$ cat src/rtl/mips_pkg.sv
// Shared definitions for the MIPS core debug blocks.
// Holds the register-dump FSM state encoding and the hardwired-zero register index.
package mips_pkg;

    typedef enum logic [1:0] {
        IDLE = 2'd0,
        LOAD = 2'd1,
        SEND = 2'd2,
        FIN  = 2'd3
    } dump_state_t;

    localparam int unsigned REG_ZERO = 0;

endpackage

$ cat src/rtl/reg_dump.sv
// Streams a contiguous, wrapping range of register-file entries out over a
// valid/ready port, reading through the register file's debug read port.
module reg_dump
    import mips_pkg::*;
#(
    parameter int unsigned DW = 32,
    parameter int unsigned AW = 5
) (
    input  logic          clk,
    input  logic          reset,
    input  logic          start,
    input  logic          abort,
    input  logic [AW-1:0] first_reg,
    input  logic [AW-1:0] last_reg,
    output logic [AW-1:0] ra,
    input  logic [DW-1:0] rd,
    output logic          out_valid,
    input  logic          out_ready,
    output logic [DW-1:0] out_data,
    output logic [AW-1:0] out_addr,
    output logic          out_last,
    output logic          busy,
    output logic          done
);

    dump_state_t   state;
    dump_state_t   state_nxt;
    logic [AW-1:0] idx;
    logic [AW-1:0] last_idx;
    logic          at_last;

    assign at_last = (idx == last_idx);
    assign ra      = idx;

    // State register
    always_ff @(posedge clk) begin
        if (reset) begin
            state <= IDLE;
        end else begin
            state <= state_nxt;
        end
    end

    // Next-state logic; abort outranks every other condition outside IDLE
    always_comb begin
        state_nxt = state;
        unique case (state)
            IDLE: if (start && !abort) state_nxt = LOAD;
            LOAD: state_nxt = abort ? IDLE : SEND;
            SEND: begin
                if (abort) begin
                    state_nxt = IDLE;
                end else if (out_ready) begin
                    state_nxt = at_last ? FIN : LOAD;
                end
            end
            FIN:  state_nxt = IDLE;
            default: state_nxt = IDLE;
        endcase
    end

    // Status decodes of the state register
    always_comb begin
        busy      = 1'b0;
        out_valid = 1'b0;
        done      = 1'b0;
        unique case (state)
            IDLE: ;
            LOAD: busy = 1'b1;
            SEND: begin
                busy      = 1'b1;
                out_valid = 1'b1;
            end
            FIN: begin
                busy = 1'b1;
                done = 1'b1;
            end
            default: ;
        endcase
    end

    // Index, range latch and captured output word
    always_ff @(posedge clk) begin
        if (reset) begin
            idx      <= '0;
            last_idx <= '0;
            out_data <= '0;
            out_addr <= '0;
            out_last <= 1'b0;
        end else begin
            unique case (state)
                IDLE: begin
                    if (start && !abort) begin
                        idx      <= first_reg;
                        last_idx <= last_reg;
                    end
                end
                LOAD: begin
                    if (!abort) begin
                        // Register 0 is hardwired to zero whatever the port returns
                        out_data <= (idx == AW'(REG_ZERO)) ? '0 : rd;
                        out_addr <= idx;
                        out_last <= at_last;
                    end
                end
                SEND: begin
                    if (!abort && out_ready && !at_last) begin
                        idx <= AW'(idx + AW'(1));
                    end
                end
                FIN: ;
                default: ;
            endcase
        end
    end

endmodule

$ cat config.mk
export PLATFORM = ihp-sg13g2
export DESIGN_NAME = reg_dump
export DESIGN_NICKNAME = d
export VERILOG_FILES = /design/src/rtl/mips_pkg.sv /design/src/rtl/reg_dump.sv
export SDC_FILE = /design/constraint.sdc
export NUM_CORES = 1
export LEC_CHECK = 0
export ABC_CLOCK_PERIOD_IN_PS = 3400
export BUFFER_PORTS_ARGS = -buffer_cell sg13g2_buf_2
export CORE_MARGIN = 17
export CORE_UTILIZATION = 28
export DETAILED_ROUTE_END_ITERATION = 10
export GPL_TIMING_DRIVEN = 0
export HOLD_SLACK_MARGIN = 0.08
export SLEW_MARGIN = 10
export SYNTH_ARGS = -nofsm -noshare
export SYNTH_HDL_FRONTEND = slang
export SYNTH_SLANG_ARGS = --single-unit
$ cat constraint.sdc
create_clock -name clk -period 3.4 [get_ports clk]
set_clock_uncertainty 0.05 [all_clocks]
set_input_delay 0.17 -clock clk [delete_from_list [all_inputs] [get_ports clk]]
set_output_delay 0.17 -clock clk [all_outputs]
set_load 0.1 [all_outputs]
Yosys cells after proc, flatten, opt, wreduce, memory -nomap -nowiden
Index checks and enable logic that the tools add are counted.
{ "totals": {"register_bits": 50, "inputBits": 47, "out_inout_bits": 46, "word_cells": 41} }
{ "classes": {"add_sub_neg": 1, "eq_ne": 7, "muxes": 13, "bitwise": 1, "reduce_logical": 13} }
{ "op_table": {"columns": ["cell", "count"], "rows": [
  ["2-to-1 mux 32 bit", 1],
  ["2-to-1 mux 2 bit", 5],
  ["2-to-1 mux 5 bit", 2],
  ["one-hot mux 5 bit (2 select lines)", 1],
  ["one-hot mux 2 bit (4 select lines)", 1],
  ["AND reduction 2 bit", 3],
  ["adder 5 x 1 -> 5 bit, second input constant", 1],
  ["== test 5 bit", 1],
  ["logical NOT 5 bit", 1],
  ["== test 2 bit, second input constant", 2],
  ["!= test 2 bit, second input constant", 2],
  ["logical AND 1 bit", 3],
  ["2-to-1 mux 1 bit", 3],
  ["!= test 3 bit, second input constant", 1],
  ["AND reduction 3 bit", 1],
  ["OR reduction 3 bit", 1],
  ["== test 2 x 1 -> 1 bit, second input constant", 1],
  ["logical NOT 1 bit", 2],
  ["logical NOT 2 bit", 1],
  ["nonzero test 2 bit", 1],
  ["NOT 1 bit", 1]
]} }

Depth between registers and ports, before layout
Gate-level depths: netlist (run 1).
{ "depth": {"ltp_word": 5, "ltp_mapped": 8, "ltp_nobuf": 6} }

Least setup slack after synthesis (run 1)
No wires, ideal clock.
{ "synth_timing": {"path_type": "flip-flop to flip-flop", "startpoint": "reg idx[1], in the netlist ra[1]", "endpoint": "reg idx[0], in the netlist ra[0]", "setup_time_ns": 0.138, "t_arrival_ns": 1.277, "required_ns": 3.212, "slack_ns": 1.935, "path_stages_with_launch": 8, "n_path_buf": 2, "synth_period_minus_slack_ns": 1.465, "path_cell_list": "dfrbpq_1 -> buf_8 -> xor2_1 -> a221oi_1 -> a221oi_1 -> buf_4 -> o21ai_1 -> a221oi_1"} }
{ "synth_via": {"elab_chain_len": 5} }
{ "synth_rtl": {"columns": ["item", "line", "rtl"], "rows": [
  ["from (decl)", "reg_dump.sv:28", "logic [AW-1:0] idx;"],
  ["from (signal assigned)", "reg_dump.sv:94", "idx <= first_reg;"],
  ["from (signal assigned)", "reg_dump.sv:108", "idx <= AW'(idx + AW'(1));"],
  ["== test 5 bit", "reg_dump.sv:32", "assign at_last = (idx == last_idx);"],
  ["logical NOT 1 bit", "reg_dump.sv:107", "if (!abort && out_ready && !at_last) begin"],
  ["logical AND 1 bit", "reg_dump.sv:107", null],
  ["!= test 2 bit (no line)", null, null],
  ["AND reduction 3 bit (no line)", null, null]
]} }
No other way between the ends.
A chain may end at the register's enable or synchronous reset.

Worst setup path after layout (run 1)
{ "layout_timing": {"startpoint": "reg state[0]", "endpoint": "reg idx[0], in the netlist ra[0]"} }
{ "layout_via": {"elab_chain_len": 3, "elab_cells_between_ends": 7, "cone_classes": "eq/ne: 3; mux: 1; reduce/logical: 3"} }
{ "layout_rtl": {"columns": ["item", "line", "rtl"], "rows": [
  ["from (decl)", "reg_dump.sv:26", "dump_state_t state;"],
  ["from (signal assigned)", "reg_dump.sv:40", "state <= state_nxt;"],
  ["== test 2 bit / logical NOT 2 bit (equally long branches)", "reg_dump.sv:91", "unique case (state)"],
  ["!= test 2 bit (no line) / nonzero test 2 bit (equally long branches)", null, null],
  ["AND reduction 3 bit (no line)", null, null]
]} }
Parallel ways exist; a longest one is shown, timed or not.

==> results of run 1 <==
==> timing repair <==
action | 4_1_cts | 5_1_grt
setup buffers | 0 | 0
endpoints found under the hold margin | 37 | 0
hold buffers | 37 | 0
==> cell usage in the layout (no fill, tap or decap), types with 3 or more instances in the layout <==
master | Yosys | routed
a21oi_1 | 19 | 19
buf_4 | 1 | 10
nor2_1 | 32 | 32
and2_1 | 7 | 7
a21o_1 | 4 | 4
tiehi | 1 | 50
dlygate4sd3_1 | 0 | 37
o21ai_1 | 7 | 7
xor2_1 | 4 | 4
a221oi_1 | 3 | 3
buf_2 | 1 | 93
buf_1 | 12 | 28
nand2_1 | 30 | 30
nor3_1 | 5 | 5
inv_1 | 7 | 13
dfrbpq_1 | 50 | 50
a22oi_1 | 33 | 33
==> critical path: cells and delay by family, from the launching register on <==
kind / cells / cell delay [ns]
AO/OA/AOI/OAI: 4 / 0.45
flip-flops: 1 / 0.25
AND/OR/NAND/NOR: 1 / 0.15
buffers and inverters: 6 / 0.74
==> final timing paths <==
check / from / endpoint / slack, ns / cells past startpoint
hold / removal: abort / state[1]$_SDFFE_PP0P_ / 0.1 / 3
setup reg to reg: state[0]$_SDFFE_PP0P_ / ra[0]$_SDFFE_PP0P_ / 1.64 / 11
hold reg to reg: out_addr[3]$_SDFFE_PP0P_ / out_addr[3]$_SDFFE_PP0P_ / 0.25 / 2
setup / recovery: state[0]$_SDFFE_PP0P_ / ra[0]$_SDFFE_PP0P_ / 1.64 / 11
==> report_power, final <==
group	switching, mW	internal [mW]	total [mW]
clock network	0.133	0.103	0.236
logic	0.0682	0.0573	0.126
registers	0.00537	0.805	0.810
==> layout make-up <==
cell class | instances | area (sq um) | share of cell area
Clock inverter | 6 | 32.66 | 0.005279
Multi-Input combinational cell | 157 | 1450 | 0.2343
Clock buffer | 9 | 130.6 | 0.02111
Tie cell | 50 | 362.9 | 0.05865
Inverter | 8 | 48.99 | 0.007918
Sequential cell | 50 | 2449 | 0.3959
Buffer | 16 | 157.9 | 0.02551
Timing Repair Buffer | 145 | 1555 | 0.2513
==> sequential cells by signal (all words and copies together), names as in the netlist <==
register  count
state         2
ra            5
out_addr      5
out_data     32
last_idx      5
out_last      1
==> logic make-up after synthesis <==
logic type | Yosys count | synth area share
AOI/OAI and AO/OA | 67 | 0.1709
DFF | 50 | 0.5957
buffers and inverters | 24 | 0.05030
xor gates and xnor gates | 4 | 0.01412
and+or+nand+nor | 86 | 0.1672
other | 1 | 0.001765
==> cells in the mapped netlist, drive strengths merged, types with 3 or more instances <==
cell	n	area, sq um
nor3	5	45.36
inv	8	48.99
a21o	4	50.80
a21oi	20	186.9
dfrbpq	50	2449
or2	3	29.03
a22oi	33	358.0
buf	16	157.9
o21ai	7	63.50
a221oi	3	43.55
and2	7	63.50
xor2	4	58.06
nor2	33	243.1
nand2	31	228.6
==> routing by layer <==
| metal | vias to the layer above | routed length [microns] |
|---|---|---|
| Metal2 | 980 | 5895 |
| Metal1 | 1212 | - |
| Metal4 | 0 | 108 |
| Metal3 | 25 | 4482 |
| Metal5 | - | 0 |
==> summary.md, run 1 <==
| Metric | Value |
|---|---|
| Metal4 usage | `0` |
| Die area | `0.02409 sq mm` |
| Clock Pin Slew Worst Setup and Hold Paths | `0.05 ns` |
| CP Data Arrival Time | `1.81 ns` |
| CP max-delay cell | `dfrbpq_1` |
| Relative slew slack | `0.9095` |
| Post-route ant nets | `0` |
| Fmax | `567.6 MHz` |
| Crit-path max FO | `8` |
| Non-Filler Instances | `441` |
| I/O pins | `93` |
| CTS Sinks | `50` |
| Crit-path cells | `nand2b_2, buf_8, buf_1, inv_4, buf_1, a22oi_1, a221oi_1, buf_4, buf_1, o21ai_1, a221oi_1` |
| Fin area | `0.006187 sq mm` |
| Cells after DPL | `389` |
| Crit share post-route | `0.5181` |
| Final setup margin | `1.638 ns` |
| Via count of the first global-routing pass | `2353` |
| Wire length per cell | `23.78 microns` |
| Initial antenna violation count | `0` |
| Cell mode on critical path | `buf_1` |
| Post-synthesis sequential area ratio | `0.5957` |
| Critical path class | `reg2reg` |
| Peak VDD IR | `2.078 mV` |
| Leak Pwr | `531.7 nW` |
| Largest net degree at the start of global routing | `9` |
| Hpwl dp | `7.823 mm` |
| RSZ-0062 raised after global routing | `no` |
| Pwr dens | `189.4 mW/mm^2` |
| Final core occ | `0.4382` |
| Die Wd | `155.2 microns` |
| Placer congestion estimate | `0.5133` |
| Routed wire length | `10.49 mm` |
| CP required | `3.45 ns` |
| Max-fanout violation count | `0` |
| Global-route Metal2 utilization | `0.1559` |
| Diodes inserted | `0` |
| Mean Syn Cell Area | `17.73 sq um` |
| Synth Cell Area | `0.004113 sq mm` |
| Gate Count Post-Synth | `232` |
| Site Rows | `31` |
| Port bufs | `92` |
| Total Neg Setup Slack | `0 ns` |
| DRC Markers | `0` |
| Worst-Margin Slew | `0.2270 ns` |
| Slowest cell delay on critical path | `0.25 ns` |
| Type of origin of the critical path | `flip-flop` |
| Hold slack | `0.09752 ns` |
| Pre-Repair DR Iteration Count | `4` |
| Fillers | `867` |
| Starting Density | `0.2914` |
| Post-synth top flop | `dfrbpq_1` |
| Clock root cell | `buf_4` |
| Gr busiest metal | `Metal2` |
| Die Span Y | `155.2 microns` |
| Status | `completed` |
| Final Power | `1.172 mW` |
| Area Growth Syn to Fin | `50.42%` |
| Core area | `0.01412 sq mm` |
| GR Layer Usage Metal3 | `0.09293` |
| Count of final hold-check violations | `0` |
| CTS tree | `built` |
| CP Capture Type | `flip-flop` |
| Setup Viol. Count Final | `0` |
| Initial DRC Count | `82` |
| Num CTS Buffers | `9` |
| Htree depth | `3` |
| Synthesized flop and latch total | `50` |
| Max cap viols | `0` |
| Total gr overflow | `0` |
| Via total after detailed routing | `2217` |
| Cts repair resizes | `0` |
| Hold crit path type | `in2reg` |
| Bufs on Longest Clock Path | `2` |
| Min Tclk post-route | `1.762 ns` |
| Library cells used by synthesis | `29` |
| Placed cell area | `0.005420 sq mm` |
| Worst-skew pair later-pin latency | `0.24 ns` |
| Share of cells above drive strength 1 | `0.2540` |
| Vias per cell | `5.027` |
| Nets@finish | `484` |
| TAP cells | `0` |
| Pre-CTS setup slack | `1.644 ns` |
| Tot GR Track Use | `0.06044` |
| First-pass GRT wire length | `16.03 mm` |
| Max Slew Vio Count | `0` |
| Synth warn | `1` |
Power figures use the tool's default switching activity.
==> run 2: changes to the inputs <==
ABC_CLOCK_PERIOD_IN_PS = 1730   (was 3400)
clock period = 1.73 ns   (was 3.4 ns; I/O delays follow)
==> run 2 against run 1 <==
  * Count of clock-buffer cells in the layout did not move
  * Wire length rose by 1.4%
  * Sequential power rose by 96%
  * Final cell count rose by 2.0%
  * Sequential share of layout area fell by 0.93 points
  * Die area did not move
  * Final area rose by 2.5%
  * Combinational power rose by 100%
==> summary.md, run 2 (same netlist as run 1, synthesis figures left out) <==
| Metric | Value |
|---|---|
| Clock Pin Slew Worst Setup and Hold Paths | `0.05 ns (about the same)` |
| Die Wd | `155.2 microns (unchanged)` |
| Status | `completed (unchanged)` |
| Most common cell after layout, fill and taps aside | `buf_2 (unchanged)` |
| Num CTS Buffers | `9 (unchanged)` |
| Hold Crit Depth | `4 (was 3)` |
| Slowest cell delay on critical path | `0.38 ns (was 0.25 ns)` |
| Hold slack | `0.09845 ns (was 0.09752 ns)` |
| Cell mode on critical path | `dlygate4sd3_1 (was buf_1)` |
| Worst-Margin Slew | `0.2275 ns (was 0.2270 ns)` |
| Max Slew Vio Count | `0 (unchanged)` |
| Share of cells above drive strength 1 | `0.2578 (was 0.2540)` |
| Min-delay src | `first_reg[4] (was abort)` |
| Routed wire length | `10.63 mm (was 10.49 mm)` |
| Worst-skew pair later-pin latency | `0.24 ns (about the same)` |
| Core area | `0.01412 sq mm (unchanged)` |
| WP buf/inv | `4 (was 6)` |
| FF-to-FF setup slack | `0.18 ns (was 1.64 ns)` |
| Largest reg by FF count | `out_data (unchanged)` |
| TAP cells | `0 (unchanged)` |
| Pwr dens | `364.9 mW/mm^2 (was 189.4 mW/mm^2)` |
| Nets@finish | `493 (was 484)` |
| Critical path class | `in2reg (was reg2reg)` |
| I/O pins | `93 (unchanged)` |
| Initial antenna violation count | `0 (unchanged)` |
| Clock root cell | `buf_4 (unchanged)` |
| Via count of the first global-routing pass | `2394 (was 2353)` |
| Max FFs per register | `32 (unchanged)` |
| Area Growth Syn to Fin | `54.17% (was 50.42%)` |
| Max-fanout violation count | `0 (unchanged)` |
| Diodes inserted | `0 (unchanged)` |
| Initial DRC Count | `75 (was 82)` |
| R2R depth | `7 (was 11)` |
| Die area | `0.02409 sq mm (unchanged)` |
| Wire length per cell | `23.62 microns (was 23.78 microns)` |
| Port bufs | `92 (unchanged)` |
| Crit share post-route | `0.9120` |
| Most frequent cells in the layout | `buf_2, tiehi, dfrbpq_1 (was buf_2, dfrbpq_1, tiehi)` |
| Setup Viol. Count Final | `0 (unchanged)` |
| CTS tree | `built (unchanged)` |
| Relative slew slack | `0.9093 (was 0.9095)` |
| CP Data Arrival Time | `1.65 ns (was 1.81 ns)` |
| Top delay family on crit path | `buffers and inverters (unchanged)` |
| Final setup margin | `0.1522 ns (was 1.638 ns)` |
| Die Span Y | `155.2 microns (unchanged)` |
| Hold crit path type | `in2reg (unchanged)` |
| Hpwl dp | `7.823 mm (unchanged)` |
| Leak Pwr | `526.1 nW (was 531.7 nW)` |
| Bufs on Longest Clock Path | `2 (unchanged)` |
| DRC Markers | `0 (unchanged)` |
| Min Tclk post-route | `1.578 ns` |
| CP max-delay cell | `dlygate4sd3_1 (was dfrbpq_1)` |
| RSZ-0062 raised after global routing | `no (unchanged)` |
| Crit-path cells | `dlygate4sd3_1, buf_2, nor2_2, nand2_1, a21oi_2, buf_1, a22oi_1, nor2_1, dlygate4sd3_1 (was nand2b_2, buf_8, buf_1, inv_4, buf_1, a22oi_1, a221oi_1, buf_4, buf_1, o21ai_1, a221oi_1)` |
| Via total after detailed routing | `2262 (was 2217)` |
| Post-route ant nets | `0 (unchanged)` |
| Worst R2R Start | `ra[0]$_SDFFE_PP0P_ (was state[0]$_SDFFE_PP0P_)` |
| Final core occ | `0.4492 (was 0.4382)` |
| Starting Density | `0.2914 (unchanged)` |
| Cells after DPL | `389 (unchanged)` |
| Pre-Repair DR Iteration Count | `4 (unchanged)` |
| Site Rows | `31 (unchanged)` |
| CP Capture Type | `flip-flop (unchanged)` |
| WHS Endpoint | `ra[4]$_SDFFE_PP0P_ (was state[1]$_SDFFE_PP0P_)` |
| Non-Filler Instances | `450 (was 441)` |
| CTS Sinks | `50 (unchanged)` |
| Max cap viols | `0 (unchanged)` |
| Fmax | `633.8 MHz` |
| Total gr overflow | `0 (unchanged)` |
| First-pass GRT wire length | `16.32 mm (was 16.03 mm)` |
| Placer congestion estimate | `0.5133 (unchanged)` |
| Type of origin of the critical path | `input pin (was flip-flop)` |
| Largest net degree at the start of global routing | `9 (unchanged)` |
| Pre-CTS setup slack | `-0.02596 ns (was 1.644 ns)` |
| Crit-path max FO | `6 (was 8)` |
| Htree depth | `3 (unchanged)` |
| Count of final hold-check violations | `0 (unchanged)` |
| Worst reg2reg path endpoint | `out_data[2]$_SDFFE_PP0P_ (was ra[0]$_SDFFE_PP0P_)` |
| Tot GR Track Use | `0.06135 (was 0.06044)` |
| Peak VDD IR | `4.401 mV (was 2.078 mV)` |
| CP required | `1.80 ns (was 3.45 ns)` |
| Vias per cell | `5.027 (about the same)` |
## run 2: cell types whose count changed in the layout (fill, tap and decap cells not counted)
cell / delta
dfrbpq_1: -1
buf_2: +3
dfrbpq_2: +1
dlygate4sd3_1: +9
buf_1: -3
## run 2: stage by stage
step	power, mW	instance area [sq um]	setup TNS (ns)
after floorplan	1.734	4469	0
after global placement	1.799	5303	0
after detailed placement	1.807	5420	-0.02596
after CTS	2.335	6336	0
after global routing	2.394	6341	0
final	2.314	6341	0
## run 2: per-layer routing
metal   part of all wire  track usage  routed length [microns]  up-vias
Metal5                 0            0                        0        -
Metal4            0.0093            0                       99        0
Metal3              0.42      0.09293                     4516       22
Metal2              0.57       0.1601                     6012     1012
Metal1                 -            -                        -     1228
## run 2: worst max path at each step
stage                           endpoint  slack [ns]  cells past startpoint                  start
2_1_floorplan         ra[0]$_SDFFE_PP0P_        0.26                      7     ra[1]$_SDFFE_PP0P_
3_3_place_gp   out_data[22]$_SDFFE_PP0P_        0.44                      6  state[1]$_SDFFE_PP0P_
3_5_place_dp          ra[0]$_SDFFE_PP0P_       -0.03                     11  state[0]$_SDFFE_PP0P_
4_1_cts               ra[0]$_SDFFE_PP0P_        0.03                     11  state[0]$_SDFFE_PP0P_
5_1_grt               ra[0]$_SDFFE_PP0P_        0.01                     11  state[0]$_SDFFE_PP0P_
6_report        out_data[2]$_SDFFE_PP0P_        0.15                      9                  abort
## run 2: cell type report
| class | instances | area, sq um |
|---|---|---|
| plain buffers | 16 | 157.9 |
| clock buffers | 9 | 130.6 |
| clock inverters | 6 | 32.66 |
| fillers | 856 | 7777 |
| inverters | 8 | 48.99 |
| multi-input cells | 157 | 1450 |
| flip-flops and latches | 50 | 2451 |
| tie cells | 50 | 362.9 |
| repair buffers | 154 | 1707 |
## run 2: what timing repair did
| action | CTS | global route |
|---|---|---|
| pin swaps | 0 | 0 |
| setup buffers | 0 | 0 |
| setup endpoints to repair | 4 | 4 |
| hold buffers | 46 | 0 |
| gates cloned | 0 | 0 |
| gates resized for setup | 1 | 3 |
| hold endpoints to repair | 45 | 0 |
## run 2: worst min-delay path, delay by kind of cell
family / cells / cell delay, ns
AO/OA/AOI/OAI: 2 / 0.14
buffers and inverters: 1 / 0.06
AND/OR/NAND/NOR: 1 / 0.06
## run 2: power by group
group,switching (mW),internal (mW)
Combinational,0.135,0.123
Sequential,0.0107,1.58
Clock,0.261,0.202
==> run 3: changes to the inputs <==
ABC_CLOCK_PERIOD_IN_PS = 1700   (was 1730)
CTS_CLUSTER_DIAMETER = 80   (was unset)
clock period = 1.7 ns   (was 1.73 ns; I/O delays follow)
==> run 3 against run 2 <==
  * Critical path depth unchanged
  * Count of clock-buffer cells in the layout unchanged
  * Via count about the same
  * Die area unchanged
  * Total power increased by 1.8%
  * Wire length increased by 0.35%
  * Global-route usage unchanged
  * Worst setup slack got worse by 0.029 ns
  * Final area increased by 0.34%
  * Combinational power increased by 2%
  * Clock power increased by 2%
  * Largest power group unchanged
==> summary.md, run 3 (same netlist as run 1, synthesis figures left out) <==
| Metric | Value |
|---|---|
| Nets@finish | `494 (was 493)` |
| WP buf/inv | `4 (unchanged)` |
| DRC Markers | `0 (unchanged)` |
| Bufs on Longest Clock Path | `2 (unchanged)` |
| Diodes inserted | `0 (unchanged)` |
| Die Wd | `155.2 microns (unchanged)` |
| Largest reg by FF count | `out_data (unchanged)` |
| Setup Buffers After CTS | `0 (unchanged)` |
| Worst-skew pair later-pin latency | `0.24 ns (about the same)` |
| Slowest cell delay on critical path | `0.38 ns (about the same)` |
| CP Capture Type | `flip-flop (unchanged)` |
| Final core occ | `0.4507 (was 0.4492)` |
| Cell mode on critical path | `dlygate4sd3_1 (unchanged)` |
| Worst-Margin Slew | `0.2267 ns (was 0.2275 ns)` |
| Placer congestion estimate | `0.5133 (unchanged)` |
| Hpwl dp | `7.823 mm (unchanged)` |
| Pwr dens | `370.3 mW/mm^2 (was 364.9 mW/mm^2)` |
| Total gr overflow | `0 (unchanged)` |
| CTS Sinks | `50 (unchanged)` |
| Core area | `0.01412 sq mm (unchanged)` |
| Relative slew slack | `0.9096 (was 0.9093)` |
| First-pass GRT wire length | `16.32 mm (unchanged)` |
| Area Growth Syn to Fin | `54.70% (was 54.17%)` |
| CP Data Arrival Time | `1.65 ns (about the same)` |
| Setup Viol. Count Final | `0 (unchanged)` |
| Clock root cell | `buf_4 (unchanged)` |
| Pre-Repair DR Iteration Count | `4 (unchanged)` |
| Crit path from | `abort (unchanged)` |
| Fmax | `634.2 MHz` |
| Routed wire length | `10.67 mm (was 10.63 mm)` |
| Htree depth | `3 (unchanged)` |
| Vias per cell | `5.013 (was 5.027)` |
| RSZ-0062 raised after global routing | `no (unchanged)` |
| Min Tclk post-route | `1.577 ns` |
| Most common cell after layout, fill and taps aside | `buf_2 (unchanged)` |
| Site Rows | `31 (unchanged)` |
| Top delay family on crit path | `buffers and inverters (unchanged)` |
| Crit-path max FO | `6 (unchanged)` |
| CTS tree | `built (unchanged)` |
| TAP cells | `0 (unchanged)` |
| Tot GR Track Use | `0.06135 (unchanged)` |
| Share of cells above drive strength 1 | `0.2572 (was 0.2578)` |
| Crit-path cells | `dlygate4sd3_1, buf_2, nor2_2, nand2_1, a21oi_2, buf_1, a22oi_1, nor2_1, dlygate4sd3_1 (unchanged)` |
| CP max-delay cell | `dlygate4sd3_1 (unchanged)` |
| Largest net degree at the start of global routing | `9 (unchanged)` |
| Die area | `0.02409 sq mm (unchanged)` |
| Min-delay src | `first_reg[2] (was first_reg[4])` |
| Metal2 Routed Length | `6.044 mm (was 6.012 mm)` |
| Max-fanout violation count | `0 (unchanged)` |
| Die Span Y | `155.2 microns (unchanged)` |
| DR WL Metal3 | `4.491 mm (was 4.516 mm)` |
| Starting Density | `0.2914 (unchanged)` |
| Count of final hold-check violations | `0 (unchanged)` |
| Wire length per cell | `23.65 microns (was 23.62 microns)` |
| Type of origin of the critical path | `input pin (unchanged)` |
| Via total after detailed routing | `2261 (was 2262)` |
| Leak Pwr | `524.7 nW (was 526.1 nW)` |
| Critical path class | `in2reg (unchanged)` |
| Max FFs per register | `32 (unchanged)` |
| Initial antenna violation count | `0 (unchanged)` |
| Most frequent cells in the layout | `buf_2, tiehi, dfrbpq_1 (unchanged)` |
| Post-route ant nets | `0 (unchanged)` |
| Clock Pin Slew Worst Setup and Hold Paths | `0.05 ns (about the same)` |
| CP required | `1.77 ns (was 1.80 ns)` |
| Hold crit path type | `in2reg (unchanged)` |
| Hold slack | `0.1029 ns (was 0.09845 ns)` |
| Status | `completed (unchanged)` |
| Max Slew Vio Count | `0 (unchanged)` |
| Via count of the first global-routing pass | `2394 (unchanged)` |
| Crit share post-route | `0.9275` |
| Max cap viols | `0 (unchanged)` |
| Metal4 routed WL | `129 microns (was 99 microns)` |
| Port bufs | `92 (unchanged)` |
| Initial DRC Count | `100 (was 75)` |
| I/O pins | `93 (unchanged)` |
| Num CTS Buffers | `9 (unchanged)` |
| Peak VDD IR | `4.194 mV (was 4.401 mV)` |
| Worst R2R Start | `ra[0]$_SDFFE_PP0P_ (unchanged)` |
run 3: metal layers:
layer	vias up	global-route usage	part of all wire
Metal1	1230	-	-
Metal2	1006	0.1601	0.57
Metal3	25	0.09293	0.42
Metal4	0	0	0.012
Metal5	-	0	0
run 3: final timing paths:
kind                              end  slack (ns)  depth (start not counted)
max          out_data[2]$_SDFFE_PP0P_        0.12                          9
min                ra[2]$_SDFFE_PP0P_        0.10                          4
max reg2reg  out_data[2]$_SDFFE_PP0P_        0.15                          7
min reg2reg  out_addr[3]$_SDFFE_PP0P_        0.25                          2
run 3: final cells by class:
class	instances	area, sq um
fillers	856	7755
flip-flops and latches	50	2451
repair buffers	155	1729
multi-input cells	157	1450
tie cells	50	362.9
plain buffers	16	157.9
clock buffers	9	130.6
inverters	8	48.99
clock inverters	6	32.66
run 3: stage by stage:
step	cells	TNS, ns	worst slack, ns	power, mW	instance area [sq um]
after global placement	373	0	0.4115	1.831	5303
after CTS	450	0	0.05326	2.377	6338
final	451	0	0.1232	2.356	6363
after detailed placement	389	-0.1326	-0.05596	1.839	5420
after floorplan	281	0	0.2346	1.764	4469
after global routing	451	0	0.008391	2.438	6363
run 3: power by group:
part	switching, mW	internal, mW
clock network	0.265	0.206
registers	0.0108	1.61
logic	0.138	0.126
run 3: worst register-to-register path: cells and delay by family (launching register included):
family                 cells  stage delay [ns]
buffers and inverters      3             0.66
AOI/OAI and AO/OA          2             0.25
and+or+nand+nor            2             0.27
DFF                        1             0.20
run 3: repair_timing:
item,in CTS,in global routing
endpoints found under the setup margin,4,4
resized for setup,2,3
hold endpoints to repair,45,1
hold buffers,46,1
